The PDK used here is IHP SG13G2 with a modified .lib file: the timing, capacitance and power values were changed, while the .lef, .gds and wire RC files are unchanged. All results below are for the modified .lib, and differ from what the original PDK gives.

**config.mk**
```make
export PLATFORM = ihp-sg13g2
export DESIGN_NAME = cpld_uart_responder
export DESIGN_NICKNAME = d
export VERILOG_FILES = /design/src/rtl/cpld_uart_pkg.sv /design/src/rtl/cpld_uart_rx_fifo.sv /design/src/rtl/cpld_uart_responder.sv
export SDC_FILE = /design/constraint.sdc
export NUM_CORES = 1
export LEC_CHECK = 0
export BUFFER_PORTS_ARGS = -buffer_cell sg13g2_buf_2
export CAP_MARGIN = 20
export CORE_UTILIZATION = 62
export DETAILED_ROUTE_END_ITERATION = 7
export GPL_TIMING_DRIVEN = 0
export LIB_FILES = /design/modified/sg13g2_stdcell_typ_1p20V_25C.lib
export PLACE_DENSITY = 0.82
export SLEW_MARGIN = 0
export SYNTH_ARGS = -nofsm -noshare
export SYNTH_HDL_FRONTEND = slang
export SYNTH_SLANG_ARGS = --single-unit
```
**constraint.sdc**
```tcl
create_clock -name clk -period 1.8 [get_ports clk]
set_clock_uncertainty 0.1 [all_clocks]
set_input_delay 0.18 -clock clk [delete_from_list [all_inputs] [get_ports clk]]
set_output_delay 0.18 -clock clk [all_outputs]
set_load 0.005 [all_outputs]
```
**src/rtl/cpld_uart_pkg.sv**
```systemverilog
`default_nettype none
// +--------------------------------------------------------------------------+
// | cpld_uart_pkg: state encodings, bit timing constants, oversample divider |
// | Rev 1.0                                                                  |
// +--------------------------------------------------------------------------+
package cpld_uart_pkg;

  localparam int unsigned TICKS_PER_BIT = 16;
  localparam int unsigned RX_MID_TICK   = 8;
  localparam int unsigned DATA_BITS     = 8;

  typedef enum logic [1:0] {
    TX_IDLE  = 2'd0,
    TX_START = 2'd1,
    TX_DATA  = 2'd2,
    TX_STOP  = 2'd3
  } tx_state_t;

  typedef enum logic [2:0] {
    RX_IDLE   = 3'd0,
    RX_START  = 3'd1,
    RX_DATA   = 3'd2,
    RX_STOP   = 3'd3,
    RX_WAITHI = 3'd4
  } rx_state_t;

  // Clamp to 1 so a slow clock still produces a tick every cycle.
  function automatic int unsigned calc_ovs_div(input int unsigned clk_freq,
                                               input int unsigned baud);
    int unsigned div;
    div = clk_freq / (baud * TICKS_PER_BIT);
    return (div < 1) ? 1 : div;
  endfunction

endpackage
`default_nettype wire

```
**src/rtl/cpld_uart_rx_fifo.sv**
```systemverilog
`default_nettype none
// +--------------------------------------------------------------------------+
// | cpld_uart_rx_fifo: synchronous receive FIFO, head visible combinationally |
// | Rev 1.0                                                                  |
// +--------------------------------------------------------------------------+
module cpld_uart_rx_fifo #(
  parameter int unsigned DEPTH = 4,
  parameter int unsigned WIDTH = 8
) (
  input  logic             clk,
  input  logic             rst,
  input  logic             i_push,
  input  logic [WIDTH-1:0] i_data,
  input  logic             i_pop,
  output logic [WIDTH-1:0] o_head,
  output logic             o_empty,
  output logic             o_full
);

  localparam int unsigned PTR_W = $clog2(DEPTH);

  logic [WIDTH-1:0] r_mem [DEPTH];
  logic [PTR_W-1:0] r_wr_ptr;
  logic [PTR_W-1:0] r_rd_ptr;
  logic [PTR_W:0]   r_count;
  logic             w_do_push;
  logic             w_do_pop;

  assign o_empty   = (r_count == '0);
  assign o_full    = (r_count == (PTR_W+1)'(DEPTH));
  assign o_head    = r_mem[r_rd_ptr];
  assign w_do_pop  = i_pop && !o_empty;
  assign w_do_push = i_push && (!o_full || w_do_pop);

  always_ff @(posedge clk) begin
    if (w_do_push) begin
      r_mem[r_wr_ptr] <= i_data;
    end
  end

  // Pointers are exactly log2(DEPTH) bits so they wrap for free.
  always_ff @(posedge clk) begin
    if (!rst) begin
      r_wr_ptr <= '0;
      r_rd_ptr <= '0;
      r_count  <= '0;
    end else begin
      if (w_do_push) r_wr_ptr <= r_wr_ptr + PTR_W'(1);
      if (w_do_pop)  r_rd_ptr <= r_rd_ptr + PTR_W'(1);
      case ({w_do_push, w_do_pop})
        2'b10:   r_count <= r_count + (PTR_W+1)'(1);
        2'b01:   r_count <= r_count - (PTR_W+1)'(1);
        default: r_count <= r_count;
      endcase
    end
  end

endmodule
`default_nettype wire

```
**src/rtl/cpld_uart_responder.sv**
```systemverilog
`default_nettype none
// +--------------------------------------------------------------------------+
// | cpld_uart_responder: CPLD-style rdn/wrn UART handshake bridged to txd/rxd |
// | Rev 1.0                                                                  |
// +--------------------------------------------------------------------------+
module cpld_uart_responder
  import cpld_uart_pkg::*;
#(
  parameter int unsigned CLK_FREQ = 11059200,
  parameter int unsigned BAUD     = 115200,
  parameter int unsigned OVS_DIV  = calc_ovs_div(CLK_FREQ, BAUD),
  parameter int unsigned RX_DEPTH = 4
) (
  input  logic       clk,
  input  logic       rst,
  input  logic       uart_rdn,
  input  logic       uart_wrn,
  input  logic [7:0] data_i,
  output logic [7:0] data_o,
  output logic       data_oe,
  output logic       uart_dataready,
  output logic       uart_tbre,
  output logic       uart_tsre,
  output logic       txd,
  input  logic       rxd
);

  localparam int unsigned OVS_W     = (OVS_DIV > 1) ? $clog2(OVS_DIV) : 1;
  localparam logic [3:0]  C_LAST_TK = 4'(TICKS_PER_BIT - 1);
  localparam logic [3:0]  C_MID_TK  = 4'(RX_MID_TICK - 1);
  localparam logic [2:0]  C_LAST_BT = 3'(DATA_BITS - 1);

  logic [OVS_W-1:0] r_ovs_cnt;
  logic             w_tick;
  logic             r_rdn_q;
  logic             r_wrn_q;
  logic             w_rd_rise;
  logic             w_wr_rise;
  logic             w_wr_accept;
  logic             r_dataready;

  tx_state_t        r_tx_state;
  logic [7:0]       r_thr;
  logic             r_thr_full;
  logic [7:0]       r_tx_shift;
  logic [3:0]       r_tx_tick;
  logic [2:0]       r_tx_bit;
  logic             r_txd;
  logic             r_tsre;

  rx_state_t        r_rx_state;
  logic             r_rxd_s1;
  logic             r_rxd_s2;
  logic             r_rxd_s3;
  logic             w_rx_fall;
  logic [7:0]       r_rx_shift;
  logic [3:0]       r_rx_tick;
  logic [2:0]       r_rx_bit;
  logic             w_rx_push;

  logic [7:0]       w_fifo_head;
  logic             w_fifo_empty;
  logic             w_fifo_full;

  assign w_tick      = (r_ovs_cnt == OVS_W'(OVS_DIV - 1));
  assign w_rd_rise   = !r_rdn_q && uart_rdn;
  assign w_wr_rise   = !r_wrn_q && uart_wrn;
  assign w_wr_accept = w_wr_rise && !r_thr_full;
  assign w_rx_fall   = r_rxd_s3 && !r_rxd_s2;
  assign w_rx_push   = (r_rx_state == RX_STOP) && w_tick && (r_rx_tick == C_LAST_TK)
                       && r_rxd_s2 && !w_fifo_full;

  assign data_oe        = ~uart_rdn;
  assign data_o         = w_fifo_empty ? 8'h00 : w_fifo_head;
  assign uart_dataready = r_dataready;
  assign uart_tbre      = ~r_thr_full;
  assign uart_tsre      = r_tsre;
  assign txd            = r_txd;

  // Strobe history resets high so releasing rst never looks like a rising edge.
  always_ff @(posedge clk) begin
    if (!rst) begin
      r_ovs_cnt   <= '0;
      r_rdn_q     <= 1'b1;
      r_wrn_q     <= 1'b1;
      r_dataready <= 1'b0;
    end else begin
      r_ovs_cnt   <= w_tick ? '0 : r_ovs_cnt + OVS_W'(1);
      r_rdn_q     <= uart_rdn;
      r_wrn_q     <= uart_wrn;
      r_dataready <= ~w_fifo_empty;
    end
  end

  always_ff @(posedge clk) begin
    if (!rst) begin
      r_tx_state <= TX_IDLE;
      r_thr      <= 8'h00;
      r_thr_full <= 1'b0;
      r_tx_shift <= 8'h00;
      r_tx_tick  <= 4'd0;
      r_tx_bit   <= 3'd0;
      r_txd      <= 1'b1;
      r_tsre     <= 1'b1;
    end else begin
      if (w_wr_accept) begin
        r_thr      <= data_i;
        r_thr_full <= 1'b1;
        r_tsre     <= 1'b0;
      end
      case (r_tx_state)
        TX_IDLE: begin
          if (r_thr_full && w_tick) begin
            r_tx_shift <= r_thr;
            r_thr_full <= 1'b0;
            r_txd      <= 1'b0;
            r_tx_tick  <= 4'd0;
            r_tx_state <= TX_START;
          end
        end
        default: begin
          if (w_tick) begin
            if (r_tx_tick != C_LAST_TK) begin
              r_tx_tick <= r_tx_tick + 4'd1;
            end else begin
              r_tx_tick <= 4'd0;
              case (r_tx_state)
                TX_START: begin
                  r_txd      <= r_tx_shift[0];
                  r_tx_bit   <= 3'd0;
                  r_tx_state <= TX_DATA;
                end
                TX_DATA: begin
                  if (r_tx_bit == C_LAST_BT) begin
                    r_txd      <= 1'b1;
                    r_tx_state <= TX_STOP;
                  end else begin
                    r_tx_shift <= r_tx_shift >> 1;
                    r_txd      <= r_tx_shift[1];
                    r_tx_bit   <= r_tx_bit + 3'd1;
                  end
                end
                TX_STOP: begin
                  // A pending byte chains straight into the next start bit.
                  if (r_thr_full) begin
                    r_tx_shift <= r_thr;
                    r_thr_full <= 1'b0;
                    r_txd      <= 1'b0;
                    r_tx_state <= TX_START;
                  end else begin
                    r_tx_state <= TX_IDLE;
                    if (!w_wr_accept) r_tsre <= 1'b1;
                  end
                end
                default: r_tx_state <= TX_IDLE;
              endcase
            end
          end
        end
      endcase
    end
  end

  always_ff @(posedge clk) begin
    if (!rst) begin
      r_rxd_s1   <= 1'b1;
      r_rxd_s2   <= 1'b1;
      r_rxd_s3   <= 1'b1;
      r_rx_state <= RX_IDLE;
      r_rx_shift <= 8'h00;
      r_rx_tick  <= 4'd0;
      r_rx_bit   <= 3'd0;
    end else begin
      r_rxd_s1 <= rxd;
      r_rxd_s2 <= r_rxd_s1;
      r_rxd_s3 <= r_rxd_s2;
      case (r_rx_state)
        RX_IDLE: begin
          if (w_rx_fall) begin
            r_rx_tick  <= 4'd0;
            r_rx_state <= RX_START;
          end
        end
        RX_START: begin
          if (w_tick) begin
            if (r_rx_tick == C_MID_TK) begin
              r_rx_tick <= 4'd0;
              r_rx_bit  <= 3'd0;
              r_rx_state <= r_rxd_s2 ? RX_IDLE : RX_DATA;
            end else begin
              r_rx_tick <= r_rx_tick + 4'd1;
            end
          end
        end
        RX_DATA: begin
          if (w_tick) begin
            if (r_rx_tick == C_LAST_TK) begin
              r_rx_tick  <= 4'd0;
              r_rx_shift <= {r_rxd_s2, r_rx_shift[7:1]};
              if (r_rx_bit == C_LAST_BT) r_rx_state <= RX_STOP;
              else                       r_rx_bit   <= r_rx_bit + 3'd1;
            end else begin
              r_rx_tick <= r_rx_tick + 4'd1;
            end
          end
        end
        RX_STOP: begin
          if (w_tick) begin
            if (r_rx_tick == C_LAST_TK) begin
              r_rx_tick  <= 4'd0;
              r_rx_state <= r_rxd_s2 ? RX_IDLE : RX_WAITHI;
            end else begin
              r_rx_tick <= r_rx_tick + 4'd1;
            end
          end
        end
        RX_WAITHI: begin
          if (r_rxd_s2) r_rx_state <= RX_IDLE;
        end
        default: r_rx_state <= RX_IDLE;
      endcase
    end
  end

  cpld_uart_rx_fifo #(
    .DEPTH (RX_DEPTH),
    .WIDTH (DATA_BITS)
  ) u_rx_fifo (
    .clk     (clk),
    .rst     (rst),
    .i_push  (w_rx_push),
    .i_data  (r_rx_shift),
    .i_pop   (w_rd_rise),
    .o_head  (w_fifo_head),
    .o_empty (w_fifo_empty),
    .o_full  (w_fifo_full)
  );

endmodule
`default_nettype wire

```
**ihp-sg13g2_excerpts/config.mk**
```make
# Some lines of ihp-sg13g2/config.mk
# A value set with ?= is a default, which the design's own settings replace.
export DONT_USE_CELLS += \
sg13g2_lgcp_1 \
sg13g2_sighold \
sg13g2_slgcp_1 \
sg13g2_dfrbp_2
export IO_PLACER_V ?= Metal2
export IO_PLACER_H ?= Metal3
export CORE_MARGIN ?= 17.5
export PLACE_DENSITY ?= 0.65
export MIN_ROUTING_LAYER    ?= Metal2
export MAX_ROUTING_LAYER    ?= Metal5
```
**ihp-sg13g2_excerpts/tech.lef**
```lef
# Some lines of ihp-sg13g2/lef/sg13g2_tech.lef
LAYER Metal1
  TYPE ROUTING ;
  DIRECTION HORIZONTAL ;
  PITCH 0.42 ;
  WIDTH 0.16 ;
END Metal1
LAYER Metal2
  TYPE ROUTING ;
  DIRECTION VERTICAL ;
  PITCH 0.48 ;
  WIDTH 0.20 ;
END Metal2
LAYER Metal3
  TYPE ROUTING ;
  DIRECTION HORIZONTAL ;
  PITCH 0.42 ;
  WIDTH 0.20 ;
END Metal3
LAYER Metal4
  TYPE ROUTING ;
  DIRECTION VERTICAL ;
  PITCH 0.48 ;
  WIDTH 0.20 ;
END Metal4
LAYER Metal5
  TYPE ROUTING ;
  DIRECTION HORIZONTAL ;
  PITCH 0.42 ;
  WIDTH 0.20 ;
END Metal5
# Some lines of ihp-sg13g2/lef/sg13g2_stdcell.lef
SITE CoreSite
  CLASS CORE ;
  SIZE 0.48 BY 3.78 ;
END CoreSite
```
**ihp-sg13g2_excerpts/setRC.tcl**
```tcl
# Some lines of ihp-sg13g2/setRC.tcl
# Resistance in kohm and capacitance in pF, per um of wire. Final timing uses extracted values instead.
set_layer_rc -layer Metal2 -resistance 2.53519E-03 -capacitance 1.69121E-04
set_layer_rc -layer Metal3 -resistance 1.54329E-03 -capacitance 1.82832E-04
set_layer_rc -layer Metal4 -resistance 6.31424E-04 -capacitance 1.66454E-04
set_layer_rc -layer Metal5 -resistance 6.84051E-04 -capacitance 8.57431E-05
set_wire_rc -signal -resistance 2.07259E-03 -capacitance 1.73072E-04
set_wire_rc -clock -resistance 2.48603E-03 -capacitance 1.44812E-04
```
**ihp-sg13g2_excerpts/modified/cells.lib**
```liberty
/* modified .lib (not the original values) */
/* An excerpt, not the whole library; the values are the modified ones that the flow read. It holds,
   for a selection of cell families, the type with the most total area after synthesis (run 1). It
   also covers part of the worst setup path after layout (run 1). Delay tables are given for some
   arcs of that path, cut to the rows and columns near its slews and loads. Where several tables fit
   an arc's edges, the slowest sets its delay; tables that set no delay on this path are left out.
   The other tables are samples, cut to their first index points. Other cells, attributes and tables
   are omitted. */
/* /design/modified/sg13g2_stdcell_typ_1p20V_25C.lib (modified) */
library (sg13g2_stdcell_typ_1p20V_25C) {
  delay_model : table_lookup;
  capacitive_load_unit (1,pf);
  leakage_power_unit : "1pW";
  time_unit : "1ns";
  voltage_unit : "1V";
  nom_voltage : 1.2;
  power_lut_template (POWER_7x7ds1) {
    variable_1 : input_transition_time;
    variable_2 : total_output_net_capacitance;
  }
  lu_table_template (TIMING_DELAY_7x7ds1) {
    variable_1 : input_net_transition;
    variable_2 : total_output_net_capacitance;
  }
  power_lut_template (passive_POWER_7x1ds1) {
    variable_1 : input_transition_time;
  }
  cell (sg13g2_a21oi_1) {
    area : 9.072;
    cell_leakage_power : 136.228;
    pin (Y) {
      direction : "output";
      function : "!((A1*A2)+B1)";
      max_capacitance : 0.3;
      timing () {
        related_pin : "A1";
        timing_sense : negative_unate;
        timing_type : combinational;
        cell_rise (TIMING_DELAY_7x7ds1) {
          index_1 ("0.0186, 0.0966");
          index_2 ("0.001, 0.0234, 0.039");
          values ( \
            "0.0398737, 0.151898, 0.228426", \
            "0.0617506, 0.179488, 0.256376" \
          );
        }
      }
    }
    pin (A1) {
      direction : "input";
      capacitance : 0.00232072;
      rise_capacitance : 0.00229916;
      fall_capacitance : 0.00234228;
    }
    pin (A2) {
      direction : "input";
      capacitance : 0.00234811;
      rise_capacitance : 0.00238378;
      fall_capacitance : 0.00231243;
    }
    pin (B1) {
      direction : "input";
      capacitance : 0.00221628;
      rise_capacitance : 0.00227058;
      fall_capacitance : 0.002162;
    }
  }
  cell (sg13g2_and2_1) {
    area : 9.072;
    cell_leakage_power : 277.972;
    pin (X) {
      direction : "output";
      function : "(A*B)";
      max_capacitance : 0.3;
      timing () {
        related_pin : "A";
        timing_sense : positive_unate;
        timing_type : combinational;
        cell_rise (TIMING_DELAY_7x7ds1) {
          index_1 ("0.0186, 0.0966, 0.174");
          index_2 ("0.001, 0.0234, 0.039");
          values ( \
            "0.051712, 0.105364, 0.139452", \
            "0.07682, 0.131231, 0.16526", \
            "0.0932966, 0.148352, 0.182557" \
          );
        }
      }
    }
    pin (A) {
      direction : "input";
      capacitance : 0.00226288;
      rise_capacitance : 0.00226449;
      fall_capacitance : 0.00226126;
    }
    pin (B) {
      direction : "input";
      capacitance : 0.00225715;
      rise_capacitance : 0.00230465;
      fall_capacitance : 0.00220964;
    }
  }
  cell (sg13g2_buf_1) {
    area : 7.2576;
    cell_leakage_power : 166.579;
    pin (X) {
      direction : "output";
      function : "A";
      max_capacitance : 0.3;
      timing () {
        related_pin : "A";
        timing_sense : positive_unate;
        timing_type : combinational;
        cell_fall (TIMING_DELAY_7x7ds1) {
          index_1 ("0.0186, 0.0966");
          index_2 ("0.0234, 0.039");
          values ( \
            "0.0679713, 0.0899476", \
            "0.0895457, 0.111564" \
          );
        }
      }
      internal_power () {
        related_pin : "A";
        rise_power (POWER_7x7ds1) {
          index_1 ("0.0186, 0.0966");
          index_2 ("0.001, 0.0234");
          values ( \
            "0.00400009, 0.00428709", \
            "0.00381013, 0.00404538" \
          );
        }
      }
    }
    pin (A) {
      direction : "input";
      capacitance : 0.00156174;
      rise_capacitance : 0.00158198;
      fall_capacitance : 0.00154149;
    }
  }
  cell (sg13g2_buf_8) {
    area : 23.5872;
    pin (X) {
      direction : "output";
      function : "A";
      max_capacitance : 2.4;
      timing () {
        related_pin : "A";
        timing_sense : positive_unate;
        timing_type : combinational;
        cell_rise (TIMING_DELAY_7x7ds1) {
          index_1 ("0.0186, 0.0966, 0.174, 0.3294");
          index_2 ("0.001, 0.1872");
          values ( \
            "0.0351984, 0.0810879", \
            "0.0590175, 0.105648", \
            "0.0745139, 0.122381", \
            "0.0969217, 0.147601" \
          );
        }
      }
    }
    pin (A) {
      direction : "input";
      capacitance : 0.00591039;
      rise_capacitance : 0.00600911;
      fall_capacitance : 0.00581168;
    }
  }
  cell (sg13g2_dfrbpq_1) {
    area : 48.9888;
    cell_leakage_power : 1077.19;
    pin (Q) {
      direction : "output";
      function : "IQ";
      max_capacitance : 0.3;
      timing () {
        related_pin : "CLK";
        timing_sense : non_unate;
        timing_type : rising_edge;
        cell_rise (TIMING_DELAY_7x7ds1) {
          index_1 ("0.0186, 0.0966");
          index_2 ("0.001, 0.0234");
          values ( \
            "0.0797191, 0.112994", \
            "0.0988803, 0.132448" \
          );
        }
      }
    }
    pin (CLK) {
      direction : "input";
      capacitance : 0.0025758;
      rise_capacitance : 0.0027615;
      fall_capacitance : 0.00235916;
      internal_power () {
        rise_power (passive_POWER_7x1ds1) {
          index_1 ("0.0186, 0.0966");
          values ( \
            "0.010384, 0.0100209" \
          );
        }
      }
    }
    pin (D) {
      direction : "input";
      capacitance : 0.00132025;
      rise_capacitance : 0.00131086;
      fall_capacitance : 0.00132964;
    }
    pin (RESET_B) {
      direction : "input";
      capacitance : 0.00473059;
      rise_capacitance : 0.00473983;
      fall_capacitance : 0.00472289;
    }
    ff (IQ,IQN) {
      clear : "RESET_B'";
      clocked_on : "CLK";
      next_state : "D";
    }
  }
  cell (sg13g2_inv_1) {
    area : 5.4432;
    cell_leakage_power : 122.226;
    pin (Y) {
      direction : "output";
      function : "!(A)";
      max_capacitance : 0.3;
      timing () {
        related_pin : "A";
        timing_sense : negative_unate;
        timing_type : combinational;
        cell_rise (TIMING_DELAY_7x7ds1) {
          index_1 ("0.0186, 0.0966");
          index_2 ("0.001, 0.0234");
          values ( \
            "0.013984, 0.0577299", \
            "0.0270867, 0.0866177" \
          );
        }
      }
    }
    pin (A) {
      direction : "input";
      capacitance : 0.00283878;
      rise_capacitance : 0.00289001;
      fall_capacitance : 0.00278755;
    }
  }
  cell (sg13g2_mux2_1) {
    area : 18.144;
    cell_leakage_power : 551.799;
    pin (X) {
      direction : "output";
      function : "(!S*A0)+(S*A1)";
      max_capacitance : 0.3;
      timing () {
        related_pin : "S";
        timing_sense : negative_unate;
        timing_type : combinational;
        when : "(A0 * !A1)";
        cell_fall (TIMING_DELAY_7x7ds1) {
          index_1 ("0.0186, 0.0966");
          index_2 ("0.001, 0.0234");
          values ( \
            "0.101183, 0.149419", \
            "0.125554, 0.173738" \
          );
        }
      }
      internal_power () {
        related_pin : "S";
        rise_power (POWER_7x7ds1) {
          index_1 ("0.0186, 0.0966");
          index_2 ("0.001, 0.0234, 0.039");
          values ( \
            "0.00825986, 0.00860621, 0.00863123", \
            "0.00817674, 0.00850552, 0.00855867" \
          );
        }
      }
    }
    pin (A0) {
      direction : "input";
      capacitance : 0.00216883;
      rise_capacitance : 0.00220195;
      fall_capacitance : 0.0021357;
    }
    pin (A1) {
      direction : "input";
      capacitance : 0.00225;
      rise_capacitance : 0.00228298;
      fall_capacitance : 0.00221701;
    }
    pin (S) {
      direction : "input";
      capacitance : 0.00393924;
      rise_capacitance : 0.00397534;
      fall_capacitance : 0.00390314;
    }
  }
  cell (sg13g2_nand2_1) {
    area : 7.2576;
    cell_leakage_power : 110.494;
    pin (Y) {
      direction : "output";
      function : "!(A*B)";
      max_capacitance : 0.3;
    }
    pin (A) {
      direction : "input";
      capacitance : 0.00279935;
      rise_capacitance : 0.00283981;
      fall_capacitance : 0.00275889;
    }
    pin (B) {
      direction : "input";
      capacitance : 0.00288878;
      rise_capacitance : 0.00300315;
      fall_capacitance : 0.00277439;
    }
  }
  cell (sg13g2_nand4_1) {
    area : 10.8864;
    pin (Y) {
      direction : "output";
      function : "!(A*B*C*D)";
      max_capacitance : 0.3;
      timing () {
        related_pin : "B";
        timing_sense : negative_unate;
        timing_type : combinational;
        cell_fall (TIMING_DELAY_7x7ds1) {
          index_1 ("0.0966, 0.174");
          index_2 ("0.001, 0.0234, 0.039");
          values ( \
            "0.0912782, 0.264351, 0.379909", \
            "0.108604, 0.292899, 0.409307" \
          );
        }
      }
    }
    pin (A) {
      direction : "input";
      capacitance : 0.0027849;
      rise_capacitance : 0.0028154;
      fall_capacitance : 0.00275439;
    }
    pin (B) {
      direction : "input";
      capacitance : 0.00292003;
      rise_capacitance : 0.00301377;
      fall_capacitance : 0.00282628;
    }
    pin (C) {
      direction : "input";
      capacitance : 0.0029382;
      rise_capacitance : 0.00304427;
      fall_capacitance : 0.00283213;
    }
    pin (D) {
      direction : "input";
      capacitance : 0.00290936;
      rise_capacitance : 0.00302763;
      fall_capacitance : 0.0027911;
    }
  }
  cell (sg13g2_nor2_1) {
    area : 7.2576;
    cell_leakage_power : 179.944;
    pin (Y) {
      direction : "output";
      function : "!(A+B)";
      max_capacitance : 0.3;
    }
    pin (A) {
      direction : "input";
      capacitance : 0.0022197;
      rise_capacitance : 0.00219889;
      fall_capacitance : 0.0022405;
    }
    pin (B) {
      direction : "input";
      capacitance : 0.00213091;
      rise_capacitance : 0.00218472;
      fall_capacitance : 0.0020771;
    }
  }
  cell (sg13g2_nor3_2) {
    area : 16.3296;
    pin (Y) {
      direction : "output";
      function : "!(A+B+C)";
      max_capacitance : 0.6;
      timing () {
        related_pin : "A";
        timing_sense : negative_unate;
        timing_type : combinational;
        cell_rise (TIMING_DELAY_7x7ds1) {
          index_1 ("0.0186, 0.0966, 0.174");
          index_2 ("0.001, 0.0468");
          values ( \
            "0.0621402, 0.244317", \
            "0.0844525, 0.268665", \
            "0.0976998, 0.288011" \
          );
        }
      }
      timing () {
        related_pin : "C";
        timing_sense : negative_unate;
        timing_type : combinational;
        cell_rise (TIMING_DELAY_7x7ds1) {
          index_1 ("0.174, 0.3294, 0.6408");
          index_2 ("0.001, 0.0468");
          values ( \
            "0.0745741, 0.278969", \
            "0.0920153, 0.331799", \
            "0.11722, 0.418218" \
          );
        }
      }
    }
    pin (A) {
      direction : "input";
      capacitance : 0.00420457;
      rise_capacitance : 0.00415655;
      fall_capacitance : 0.00425259;
    }
    pin (B) {
      direction : "input";
      capacitance : 0.00419881;
      rise_capacitance : 0.00419761;
      fall_capacitance : 0.00420001;
    }
    pin (C) {
      direction : "input";
      capacitance : 0.00406745;
      rise_capacitance : 0.0041925;
      fall_capacitance : 0.00394239;
    }
  }
  cell (sg13g2_o21ai_1) {
    area : 9.072;
    cell_leakage_power : 165.898;
    pin (Y) {
      direction : "output";
      function : "!((A1+A2)*B1)";
      max_capacitance : 0.3;
      timing () {
        related_pin : "A1";
        timing_sense : negative_unate;
        timing_type : combinational;
        cell_rise (TIMING_DELAY_7x7ds1) {
          index_1 ("0.0186, 0.0966");
          index_2 ("0.001, 0.0234");
          values ( \
            "0.0347576, 0.116286", \
            "0.0495811, 0.133137" \
          );
        }
      }
    }
    pin (A1) {
      direction : "input";
      capacitance : 0.00333783;
      rise_capacitance : 0.00342954;
      fall_capacitance : 0.00324613;
    }
    pin (A2) {
      direction : "input";
      capacitance : 0.00330719;
      rise_capacitance : 0.00349226;
      fall_capacitance : 0.00312212;
    }
    pin (B1) {
      direction : "input";
      capacitance : 0.00317753;
      rise_capacitance : 0.00326662;
      fall_capacitance : 0.00308844;
    }
  }
  cell (sg13g2_or2_1) {
    area : 9.072;
    cell_leakage_power : 207.96;
    pin (X) {
      direction : "output";
      function : "(A+B)";
      max_capacitance : 0.3;
      timing () {
        related_pin : "A";
        timing_sense : positive_unate;
        timing_type : combinational;
        cell_rise (TIMING_DELAY_7x7ds1) {
          index_1 ("0.0186, 0.0966");
          index_2 ("0.001, 0.0234, 0.039");
          values ( \
            "0.035511, 0.0770748, 0.104438", \
            "0.0589242, 0.100818, 0.128214" \
          );
        }
      }
    }
    pin (A) {
      direction : "input";
      capacitance : 0.00229594;
      rise_capacitance : 0.00228715;
      fall_capacitance : 0.00230472;
    }
    pin (B) {
      direction : "input";
      capacitance : 0.00213632;
      rise_capacitance : 0.00218453;
      fall_capacitance : 0.0020881;
    }
  }
  cell (sg13g2_tiehi) {
    area : 7.2576;
    cell_leakage_power : 130.649;
    pin (L_HI) {
      direction : "output";
      function : "1";
    }
  }
  cell (sg13g2_xnor2_1) {
    area : 14.5152;
    cell_leakage_power : 344.738;
    pin (Y) {
      direction : "output";
      function : "!(A^B)";
      max_capacitance : 0.3;
      timing () {
        related_pin : "A";
        timing_sense : non_unate;
        timing_type : combinational;
        cell_rise (TIMING_DELAY_7x7ds1) {
          index_1 ("0.0186, 0.0966, 0.174");
          index_2 ("0.001, 0.0234, 0.039");
          values ( \
            "0.041885, 0.14354, 0.212787", \
            "0.0630921, 0.168309, 0.237837", \
            "0.0762663, 0.189703, 0.259831" \
          );
        }
      }
    }
    pin (A) {
      direction : "input";
      capacitance : 0.00432878;
      rise_capacitance : 0.00435433;
      fall_capacitance : 0.00430322;
    }
    pin (B) {
      direction : "input";
      capacitance : 0.003918;
      rise_capacitance : 0.0039344;
      fall_capacitance : 0.0039016;
    }
  }
}
```
Results with the modified .lib:
# Cells and area after synthesis (run 1), for the excerpt's cell types

Instances and area:

| cell             | count | area (sq um) |
|---|---|---|
| dfrbpq_1         | 96    | 4702.9 |
| mux2_1           | 46    | 834.6 |
| buf_1            | 45    | 326.6 |
| nor2_1           | 43    | 312.1 |
| a21oi_1          | 31    | 281.2 |
| nand2_1          | 38    | 275.8 |
| o21ai_1          | 17    | 154.2 |
| and2_1           | 10    | 90.7 |
| xnor2_1          | 6     | 87.1 |
| or2_1            | 8     | 72.6 |
| inv_1            | 13    | 70.8 |
| nor3_2           | 3     | 49.0 |
| nand4_1          | 3     | 32.7 |
| buf_8            | 1     | 23.6 |
| tiehi            | 1     | 7.3 |
| other types (16) | 119   | 1440.3 |
| all cells        | 480   | 8761.4 |

# Worst setup path after layout (run 1), arc by arc

With extracted wires. A load is pins plus wire; the timer also models wire resistance, so a delay can differ from the table's value at that load.

Path type: register to register
Clock arrival at the launching flip-flop: 0.1739 ns

Arcs:

| cell     | timing arc | edge in and out | input wire delay (ns) | slew at the input (ns) | fanout | output load (pF) | arc delay (ns) |
|---|---|---|---|---|---|---|---|
| dfrbpq_1 | CLK->Q     | rise->rise      | 0.0000                | 0.0192                 | 4      | 0.0162           | 0.1023 |
| nand3b_1 | C->Y       | rise->fall      | 0.0002                | 0.0377                 | 1      | 0.0047           | 0.0835 |
| buf_4    | A->X       | fall->fall      | 0.0000                | 0.0614                 | 3      | 0.0170           | 0.0592 |
| buf_1    | A->X       | fall->fall      | 0.0002                | 0.0180                 | 8      | 0.0289           | 0.0753 |
| nor3_2   | A->Y       | fall->rise      | 0.0004                | 0.0600                 | 4      | 0.0172           | 0.1389 |
| nand4_1  | B->Y       | rise->fall      | 0.0002                | 0.1284                 | 4      | 0.0250           | 0.2878 |
| nor3_2   | C->Y       | fall->rise      | 0.0003                | 0.2803                 | 1      | 0.0065           | 0.1141 |
| buf_8    | A->X       | rise->rise      | 0.0001                | 0.1000                 | 8      | 0.0511           | 0.0718 |
| mux2_1   | S->X       | rise->fall      | 0.0004                | 0.0254                 | 1      | 0.0066           | 0.1154 |

Data arrival time: 1.2242 ns
Data required time: 1.8104 ns
Slack: 0.5862 ns

Results with the modified .lib:
==> results of run 1 <==
-- cell usage in the layout (no fill, tap or decap), types with 6 or more instances in the layout --
master and instances:
nand2_1 38, a21oi_1 31, nand3b_1 6, and2_1 10
buf_8 17, a22oi_1 9, nand3_1 9, buf_2 30
nor2b_1 20, tiehi 96, a21o_1 6, mux4_1 8
nor3_1 17, or2_1 8, mux2_1 46, nor4_1 6
dfrbpq_1 96, xnor2_1 6, inv_1 13, nand2b_1 20
buf_1 63, nor2_1 43, o21ai_1 17
-- metrics by stage --
step / cells / setup WS, ns / util / instance area [um^2] / hold WS (ns)
6_report: 635 / 0.586 / 0.735 / 10200 / 0.0177
5_1_grt: 635 / 0.476 / 0.735 / 10200 / 0.00906
4_1_cts: 634 / 0.579 / 0.734 / 10200 / 0.00664
3_5_place_dp: 617 / 0.584 / 0.705 / 9800 / 0.0509
3_3_place_gp: 599 / 0.668 / 0.696 / 9670 / 0.0417
2_1_floorplan: 575 / 0.854 / - / 9450 / 0.0352
-- power by group --
part           internal, mW  switching (mW)
registers              2.74         0.00653
logic                0.0762           0.117
clock network         0.465           0.448
-- synthesized netlist by cell type (8+ instances only) --
cell and n:
and2_1 10, a21oi_1 31, mux4_1 8, o21ai_1 17
nand2_1 38, buf_1 45, nor3_1 17, nand2b_1 20
nor2_1 43, inv_1 13, mux2_1 46, a22oi_1 9
nand3_1 9, nor2b_1 20, or2_1 8, dfrbpq_1 96
-- state kept, by name, summed over array words and instances, names as in the netlist, 2 cells and up, named ones only --
signal / count
r_tx_bit: 3
r_tx_tick: 4
u_rx_fifo.r_rd_ptr: 2
u_rx_fifo.r_mem: 32
r_rx_tick: 4
r_ovs_cnt: 3
u_rx_fifo.r_wr_ptr: 2
r_rx_state: 3
r_thr: 8
r_rx_bit: 3
r_tx_shift: 8
r_tx_state: 2
u_rx_fifo.r_count: 3
r_rx_shift: 8
-- tightest hold or removal path, cell delays in order --
cell and delay (ns):
buf_2 0.03, inv_1 0.02, nand2_1 0.03
-- worst paths after layout --
check | start | endpoint | slack [ns] | cells after the start
min reg2reg | r_ovs_cnt[0] | r_ovs_cnt[0] | 0.06 | 1
max | r_ovs_cnt[0] | u_rx_fifo.r_mem[0][6] | 0.59 | 8
min | uart_wrn | r_wrn_q | 0.02 | 3
max reg2reg | r_ovs_cnt[0] | u_rx_fifo.r_mem[0][6] | 0.59 | 8
-- final cells by class --
cell class,instances,area share
multi-input cells,316,0.347
tie cells,96,0.0683
flip-flops and latches,96,0.461
repair buffers,43,0.0357
plain buffers,54,0.0425
inverters,13,0.00693
clock buffers,17,0.0384
-- routing by layer --
| layer | routed length [um] | up-vias | GRT usage |
|---|---|---|---|
| Metal2 | 8130 | 1565 | 0.234 |
| Metal4 | 496 | 0 | 0 |
| Metal5 | 0 | - | 0 |
| Metal1 | - | 1919 | - |
| Metal3 | 5260 | 88 | 0.115 |
-- logic make-up after synthesis --
logic type,Yosys count,share of synthesized area
and+or+nand+nor,189,0.189
AOI/OAI and AO/OA,64,0.0712
other,1,0.000828
xor gates and xnor gates,9,0.0149
muxes,54,0.130
DFF,96,0.537
buffers and inverters,67,0.0576
==> results.json, run 1 <==
{
  "status": "finished, violations left",
  "violations": "max-fanout violations",
  "synth.top_cell.area_share": 0.537,
  "diodes": 0,
  "crit_family": "simple AND/OR/NAND/NOR gates",
  "multi_input_area_um2": 3550,
  "ios": 26,
  "rows": 31,
  "htreeDepth": 4,
  "critPathArrivalTime_ns": 1.22,
  "clockBufferDepth": 2,
  "clkLatencyLatePin_ns": 0.17,
  "drive_above_1_share": 0.0835,
  "finalHoldViolations": 0,
  "regArea_um2": 4700,
  "grt_pass1_vias": 3639,
  "setup_viol": 0,
  "ys_seq_area_frac": 0.537,
  "io_buffers": 24,
  "cts_hold_buf": 0,
  "path_clk_slew_ns": 0.02,
  "nNetsFinal": 650,
  "fp.dieArea_um2": 23700,
  "cts-resized-gates": 0,
  "worst_path_max_delay_cell": "nand4_1",
  "antenna_found_initial": 0,
  "synth-main-ff-cell": "dfrbpq_1",
  "cts_inserted_buffers": 17,
  "core_area_um2": 13900,
  "vias": 3572,
  "fmaxAchievable_mhz": 824,
  "tap_cells": 0,
  "cts_sinks": 96,
  "path_buf_inv": 3,
  "cpPeakStageDelay_ns": 0.29,
  "cp_common_cell": "nor3_2",
  "ys_ff_latch": 96,
  "maxCapViolations": 0,
  "crit_chain": "nand3b_1 > buf_4 > buf_1 > nor3_2 > nand4_1 > nor3_2 > buf_8 > mux2_1",
  "drt_first_iter_violations": 287,
  "slew_viol_final": 0,
  "p_leak_nw": 593,
  "totalWireLength_um": 13900,
  "areaGrowthSynthToFinish_pct": 16.5,
  "start_util": 0.631,
  "die_x_um": 154,
  "irDropWorstVdd_v": 0.00545,
  "wl_per_cell_um": 21.9,
  "hold_class": "in2reg",
  "synth.largest_area_cell": "dfrbpq_1",
  "design_power_total_mw": 3.86,
  "n_fill_cell": 614,
  "crit_path_start_kind": "register",
  "min_period_ns": 1.21,
  "netlist_area_um2": 8760,
  "avgViaCountPerCell": 5.63,
  "cts_tree": "done",
  "synth_warnings": 1,
  "syn_avg_cell_area_um2": 18.3,
  "gp_congestion": 0.480,
  "tightest_slew_ns": 0.280,
  "netlist_instances": 480,
  "power_density_nw_per_um2": 378,
  "crit_type": "reg2reg",
  "rsz0062_at_grt": "false",
  "crit_required_ns": 1.81,
  "grt_max_degree": 17,
  "cts_root_buf": "buf_4",
  "fanout_violations": 1,
  "drc": 0,
  "dr.pass1.iters": 4,
  "track_usage": 0.0837,
  "ys_top_cells_by_area": "dfrbpq_1 54%, mux2_1 9.5%, buf_1 3.7%",
  "cts_setup_buffers": 0,
  "relSlewSlack": 0.888,
  "critPathMaxFanout": 8,
  "ant_nets": 0,
  "fin_setup_tns_ns": 0,
  "synth_cell_types": 31,
  "grt_pass1_wl_um": 23000,
  "grt_overflow": 0,
  "hpwl_um": 10600,
  "critPathCaptureType": "register",
  "dieHeight_um": 154,
  "fin_crit_sh": 0.674
}
(Power assumes the default switching activity.)
==> run 2, diff against run 1 <==
--- a/config.mk
+++ b/config.mk
@@ -7,11 +7,11 @@
 export LEC_CHECK = 0
 export BUFFER_PORTS_ARGS = -buffer_cell sg13g2_buf_2
 export CAP_MARGIN = 20
-export CORE_UTILIZATION = 62
+export CORE_UTILIZATION = 54
 export DETAILED_ROUTE_END_ITERATION = 7
 export GPL_TIMING_DRIVEN = 0
 export LIB_FILES = /design/modified/sg13g2_stdcell_typ_1p20V_25C.lib
-export PLACE_DENSITY = 0.82
+export PLACE_DENSITY = 0.75
 export SLEW_MARGIN = 0
 export SYNTH_ARGS = -nofsm -noshare
 export SYNTH_HDL_FRONTEND = slang
==> constraint.sdc (replaced) <==
create_clock -name clk -period 1 [get_ports clk]
set_clock_uncertainty 0.1 [all_clocks]
set_input_delay 0.1 -clock clk [delete_from_list [all_inputs] [get_ports clk]]
set_output_delay 0.1 -clock clk [all_outputs]
set_load 0.005 [all_outputs]
Results with the modified .lib:
==> results.json, run 2 (synthesis gave the netlist of run 1 again) <==
{
  "areaGrowthSynthToFinish_pct": 22.9,
  "fin_setup_tns_ns": 0,
  "rows": 33,
  "cts_inserted_buffers": 17,
  "irDropWorstVdd_v": 0.00757,
  "min_period_ns": 0.982,
  "crit_path_start_kind": "register",
  "wl_per_cell_um": 22.4,
  "grt_max_degree": 17,
  "tightest_slew_ns": 0.180,
  "grtUsagemetal2": 0.213,
  "grt_pass1_wl_um": 24000,
  "crit_chain": "nand3b_1 > buf_4 > nor3_2 > buf_2 > nand4_1 > buf_2 > nor3_2 > buf_8 > mux2_1",
  "start_util": 0.554,
  "cts_tree": "done",
  "drt_first_iter_violations": 138,
  "hold_depth": 1,
  "htreeDepth": 4,
  "grt_pass1_vias": 3835,
  "status": "finished, violations left",
  "busiest_layer": "Metal2",
  "power_density_nw_per_um2": 650,
  "fp.dieArea_um2": 26400,
  "worstHoldStart": "r_ovs_cnt[0]",
  "largest_reg_flops": 32,
  "diodes": 0,
  "clkLatencyLatePin_ns": 0.17,
  "cts_sinks": 96,
  "top_register": "u_rx_fifo.r_mem",
  "worst_path_max_delay_cell": "nand4_1",
  "ios": 26,
  "min_to": "r_ovs_cnt[0]",
  "fanout_violations": 1,
  "antenna_found_initial": 0,
  "dp_slack_ns": -0.241,
  "dieHeight_um": 162,
  "multi_input_area_um2": 3590,
  "metal3_usage": 0.114,
  "path_buf_inv": 4,
  "cpPeakStageDelay_ns": 0.11,
  "io_buffers": 24,
  "setup_slack_ns": 0.0182,
  "reg2reg_slack_ns": 0.02,
  "drc": 0,
  "crit_required_ns": 1.01,
  "finalHoldViolations": 0,
  "hold_class": "reg2reg",
  "hpwl_um": 11000,
  "reg2reg_depth": 9,
  "clockBufferDepth": 2,
  "avgViaCountPerCell": 5.56,
  "layout_commonest_cell": "tiehi",
  "die_x_um": 162,
  "totalWireLength_um": 15000,
  "crit_type": "reg2reg",
  "slew_viol_final": 0,
  "crit-reg2reg-launch": "r_ovs_cnt[1]",
  "tap_cells": 0,
  "crit_path_start": "r_ovs_cnt[1]",
  "cts_root_buf": "buf_4",
  "ant_nets": 0,
  "gp_congestion": 0.473,
  "critPathArrivalTime_ns": 0.99,
  "final_cell_mix": "96 x tiehi, 93 x dfrbpq_1, 73 x buf_1",
  "maxCapViolations": 0,
  "p_leak_nw": 799,
  "relSlewSlack": 0.928,
  "dr.pass1.iters": 5,
  "critPathMaxFanout": 8,
  "vias": 3733,
  "path_clk_slew_ns": 0.02,
  "fmaxAchievable_mhz": 1020,
  "n_fill_cell": 729,
  "r2r_end": "u_rx_fifo.r_mem[0][4]",
  "critPathCaptureType": "register",
  "regArea_um2": 4710,
  "crit_family": "simple AND/OR/NAND/NOR gates",
  "fin_crit_sh": 0.982,
  "grt_overflow": 0,
  "setup_viol": 0,
  "drive_above_1_share": 0.118,
  "use_metal4": 0.00361,
  "track_usage": 0.0796,
  "core_area_um2": 15800,
  "rsz0062_at_grt": "true",
  "nNetsFinal": 686,
  "violations": "max-fanout violations"
}
==> run 2: worst max-delay path by stage <==
| stage | cells after the start | end | slack, ns |
|---|---|---|---|
| 6_report | 9 | u_rx_fifo.r_mem[0][4] | 0.02 |
| 5_1_grt | 9 | u_rx_fifo.r_mem[0][1] | -0.05 |
| 4_1_cts | 10 | u_rx_fifo.r_mem[0][4] | -0.007 |
| 3_5_place_dp | 8 | u_rx_fifo.r_mem[0][4] | -0.24 |
| 3_3_place_gp | 7 | u_rx_fifo.r_mem[0][1] | -0.13 |
| 2_1_floorplan | 7 | u_rx_fifo.r_mem[0][1] | 0.05 |
==> run 2: cell type report <==
| cell class | instances | share of cell area |
|---|---|---|
| Buffer | 52 | 0.0440 |
| Clock buffer | 17 | 0.0364 |
| Inverter | 13 | 0.00657 |
| Multi-Input combinational cell | 316 | 0.333 |
| Sequential cell | 96 | 0.437 |
| Tie cell | 96 | 0.0647 |
| Timing Repair Buffer | 81 | 0.0777 |
==> run 2: through the flow <==
step	power (mW)	std cells	hold slack [ns]	instance area [um^2]	util
floorplan	5.23	575	0.0352	9450	-
global placement	5.30	599	0.0417	9670	0.612
detailed placement	5.32	617	0.0539	9800	0.620
CTS	7.02	660	0.0442	10600	0.668
global route	7.22	671	0.0546	10800	0.681
finish	7.00	671	0.0455	10800	0.681
==> run 2: timing repair <==
action	4_1_cts	5_1_grt
setup endpoints to repair	50	67
resized for setup	16	23
pin swaps	5	9
setup buffers	14	16
hold buffers	12	0
endpoints found under the hold margin	12	0
==> run 2: layer usage <==
metal	vias up	wire, um	part of all wire
Metal5	-	0	0
Metal4	0	431	0.029
Metal3	84	5860	0.39
Metal2	1665	8710	0.58
Metal1	1984	-	-
==> run 2: power breakdown <==
| part | switching, mW | internal [mW] |
|---|---|---|
| registers | 0.0118 | 4.94 |
| clock network | 0.825 | 0.838 |
| logic | 0.226 | 0.159 |
| total | 1.06 | 5.94 |
==> run 3, diff against run 2 <==
--- a/config.mk
+++ b/config.mk
@@ -7,6 +7,7 @@
 export LEC_CHECK = 0
 export BUFFER_PORTS_ARGS = -buffer_cell sg13g2_buf_2
 export CAP_MARGIN = 20
+export CORE_ASPECT_RATIO = 1.5
 export CORE_UTILIZATION = 54
 export DETAILED_ROUTE_END_ITERATION = 7
 export GPL_TIMING_DRIVEN = 0
Results with the modified .lib:
==> results.json, run 3 (synthesis gave the netlist of run 1 again) <==
{
  "tap_cells": 0,
  "fin_crit_sh": 1.01,
  "dpl-instance-area_um2": 9800,
  "rows": 40,
  "grt_overflow": 0,
  "violations": "max-fanout violations, negative setup slack",
  "areaGrowthSynthToFinish_pct": 27.0,
  "seq_power_share": 0.622,
  "status": "finished, violations left",
  "route.metal4.wl_um": 929,
  "p_switching_mw": 1.20,
  "multi_input_area_um2": 3590,
  "track_usage": 0.0796,
  "hpwl_um": 11000,
  "p_leak_nw": 748,
  "top_register": "u_rx_fifo.r_mem",
  "cts_sinks": 96,
  "finalHoldViolations": 0,
  "crit_required_ns": 0.99,
  "wirelength_metal2_um": 9030,
  "dieHeight_um": 191,
  "drive_above_1_share": 0.122,
  "setup_viol": 12,
  "grt_pass1_wl_um": 23500,
  "combPwrFrac": 0.048,
  "wl_per_cell_um": 22.0,
  "fp.dieArea_um2": 26600,
  "diodes": 0,
  "critPathMaxFanout": 8,
  "path_clk_slew_ns": 0.01,
  "cts_inserted_buffers": 17,
  "nNetsFinal": 686,
  "vias": 3748,
  "gp_congestion": 0.485,
  "totalWireLength_um": 14800,
  "start_util": 0.559,
  "ant_nets": 0,
  "dr.pass1.iters": 5,
  "n_fill_cell": 694,
  "die_x_um": 139,
  "setup_slack_ns": -0.0118,
  "cts_root_buf": "buf_8",
  "grt_max_degree": 17,
  "critPathCaptureType": "register",
  "layout_commonest_cell": "tiehi",
  "min_period_ns": 1.01,
  "hold_class": "reg2reg",
  "design_power_total_mw": 7.97,
  "critPathArrivalTime_ns": 1.00,
  "clockPowerShare": 0.330,
  "regArea_um2": 4710,
  "grt_pass1_vias": 3625,
  "final_cell_mix": "96 x tiehi, 93 x dfrbpq_1, 70 x buf_1",
  "avgViaCountPerCell": 5.59,
  "clkLatencyLatePin_ns": 0.15,
  "drc": 0,
  "ios": 26,
  "tightest_slew_ns": 0.225,
  "irDropWorstVdd_v": 0.00764,
  "htreeDepth": 4,
  "power_density_nw_per_um2": 716,
  "clockBufferDepth": 2,
  "fmaxAchievable_mhz": 988,
  "place_inst": 617,
  "fin_area_um2": 11100,
  "drt_first_iter_violations": 240,
  "antenna_found_initial": 0,
  "largest_reg_flops": 32,
  "crit_path_start_kind": "register",
  "cts_tree": "done",
  "slew_viol_final": 0,
  "rsz0062_at_grt": "true",
  "post-route-util": 0.710,
  "io_buffers": 24,
  "maxCapViolations": 0,
  "core_area_um2": 15700,
  "layout.cells.non_filler": 671,
  "swShare": 0.150,
  "p_int_mw": 6.77,
  "relSlewSlack": 0.910,
  "fanout_violations": 1,
  "metal3_length_um": 4800,
  "crit_type": "reg2reg"
}
==> run 3: path summary, 6_finish.rpt <==
kind                                    from  cells after the start                    end  slack (ns)
worst min-delay path            r_ovs_cnt[0]                      1           r_ovs_cnt[0]        0.04
worst max register to register  r_ovs_cnt[1]                     11  u_rx_fifo.r_mem[3][7]       -0.01
worst min register to register  r_ovs_cnt[0]                      1           r_ovs_cnt[0]        0.04
worst max-delay path            r_ovs_cnt[1]                     11  u_rx_fifo.r_mem[3][7]       -0.01
==> run 3: power groups by stage <==
stage | sequential [mW] | clock [mW] | combinational, mW
2_1_floorplan | 4.97 | 0 | 0.255
3_3_place_gp | 4.98 | 0 | 0.324
3_5_place_dp | 4.98 | 0 | 0.337
4_1_cts | 4.95 | 2.68 | 0.361
5_1_grt | 4.96 | 2.81 | 0.437
6_report | 4.96 | 2.63 | 0.385
==> run 3: layout make-up <==
cell class              instances  area share
clock buffers                  17      0.0673
repair buffers                 79      0.0732
flip-flops and latches         96       0.423
plain buffers                  54      0.0447
tie cells                      96      0.0626
multi-input cells             316       0.323
inverters                      13     0.00636
==> run 3: per-layer routing <==
metal   part of all wire  track usage
Metal2              0.61        0.242
Metal4             0.063      0.00596
Metal3              0.33       0.0909
Metal5           0.00041            0
==> run 3: per-stage QoR <==
step / worst slack, ns / hold WS [ns] / TNS, ns
global placement: -0.136 / 0.0469 / -2.22
finish: -0.0118 / 0.0398 / -0.0453
global route: -0.0654 / 0.0479 / -1.51
detailed placement: -0.261 / 0.0477 / -7.04
CTS: 0.00147 / 0.0503 / 0
floorplan: 0.0542 / 0.0352 / 0
==> run 3: what timing repair did <==
item,in CTS,in global routing
hold buffers,12,0
setup buffers,12,14
resized for setup,16,23
pin swaps,5,8
endpoints found under the hold margin,12,0
setup endpoints to repair,48,59
==> run 3: worst max-delay path: stages (launching register included) <==
cell and delay [ns]:
dfrbpq_2 0.09, nand3b_1 0.08, buf_4 0.05, buf_16 0.04
nor3_2 0.08, buf_2 0.06, and4_1 0.12, buf_8 0.05
buf_1 0.04, nand3_1 0.07, buf_4 0.08, mux2_1 0.10
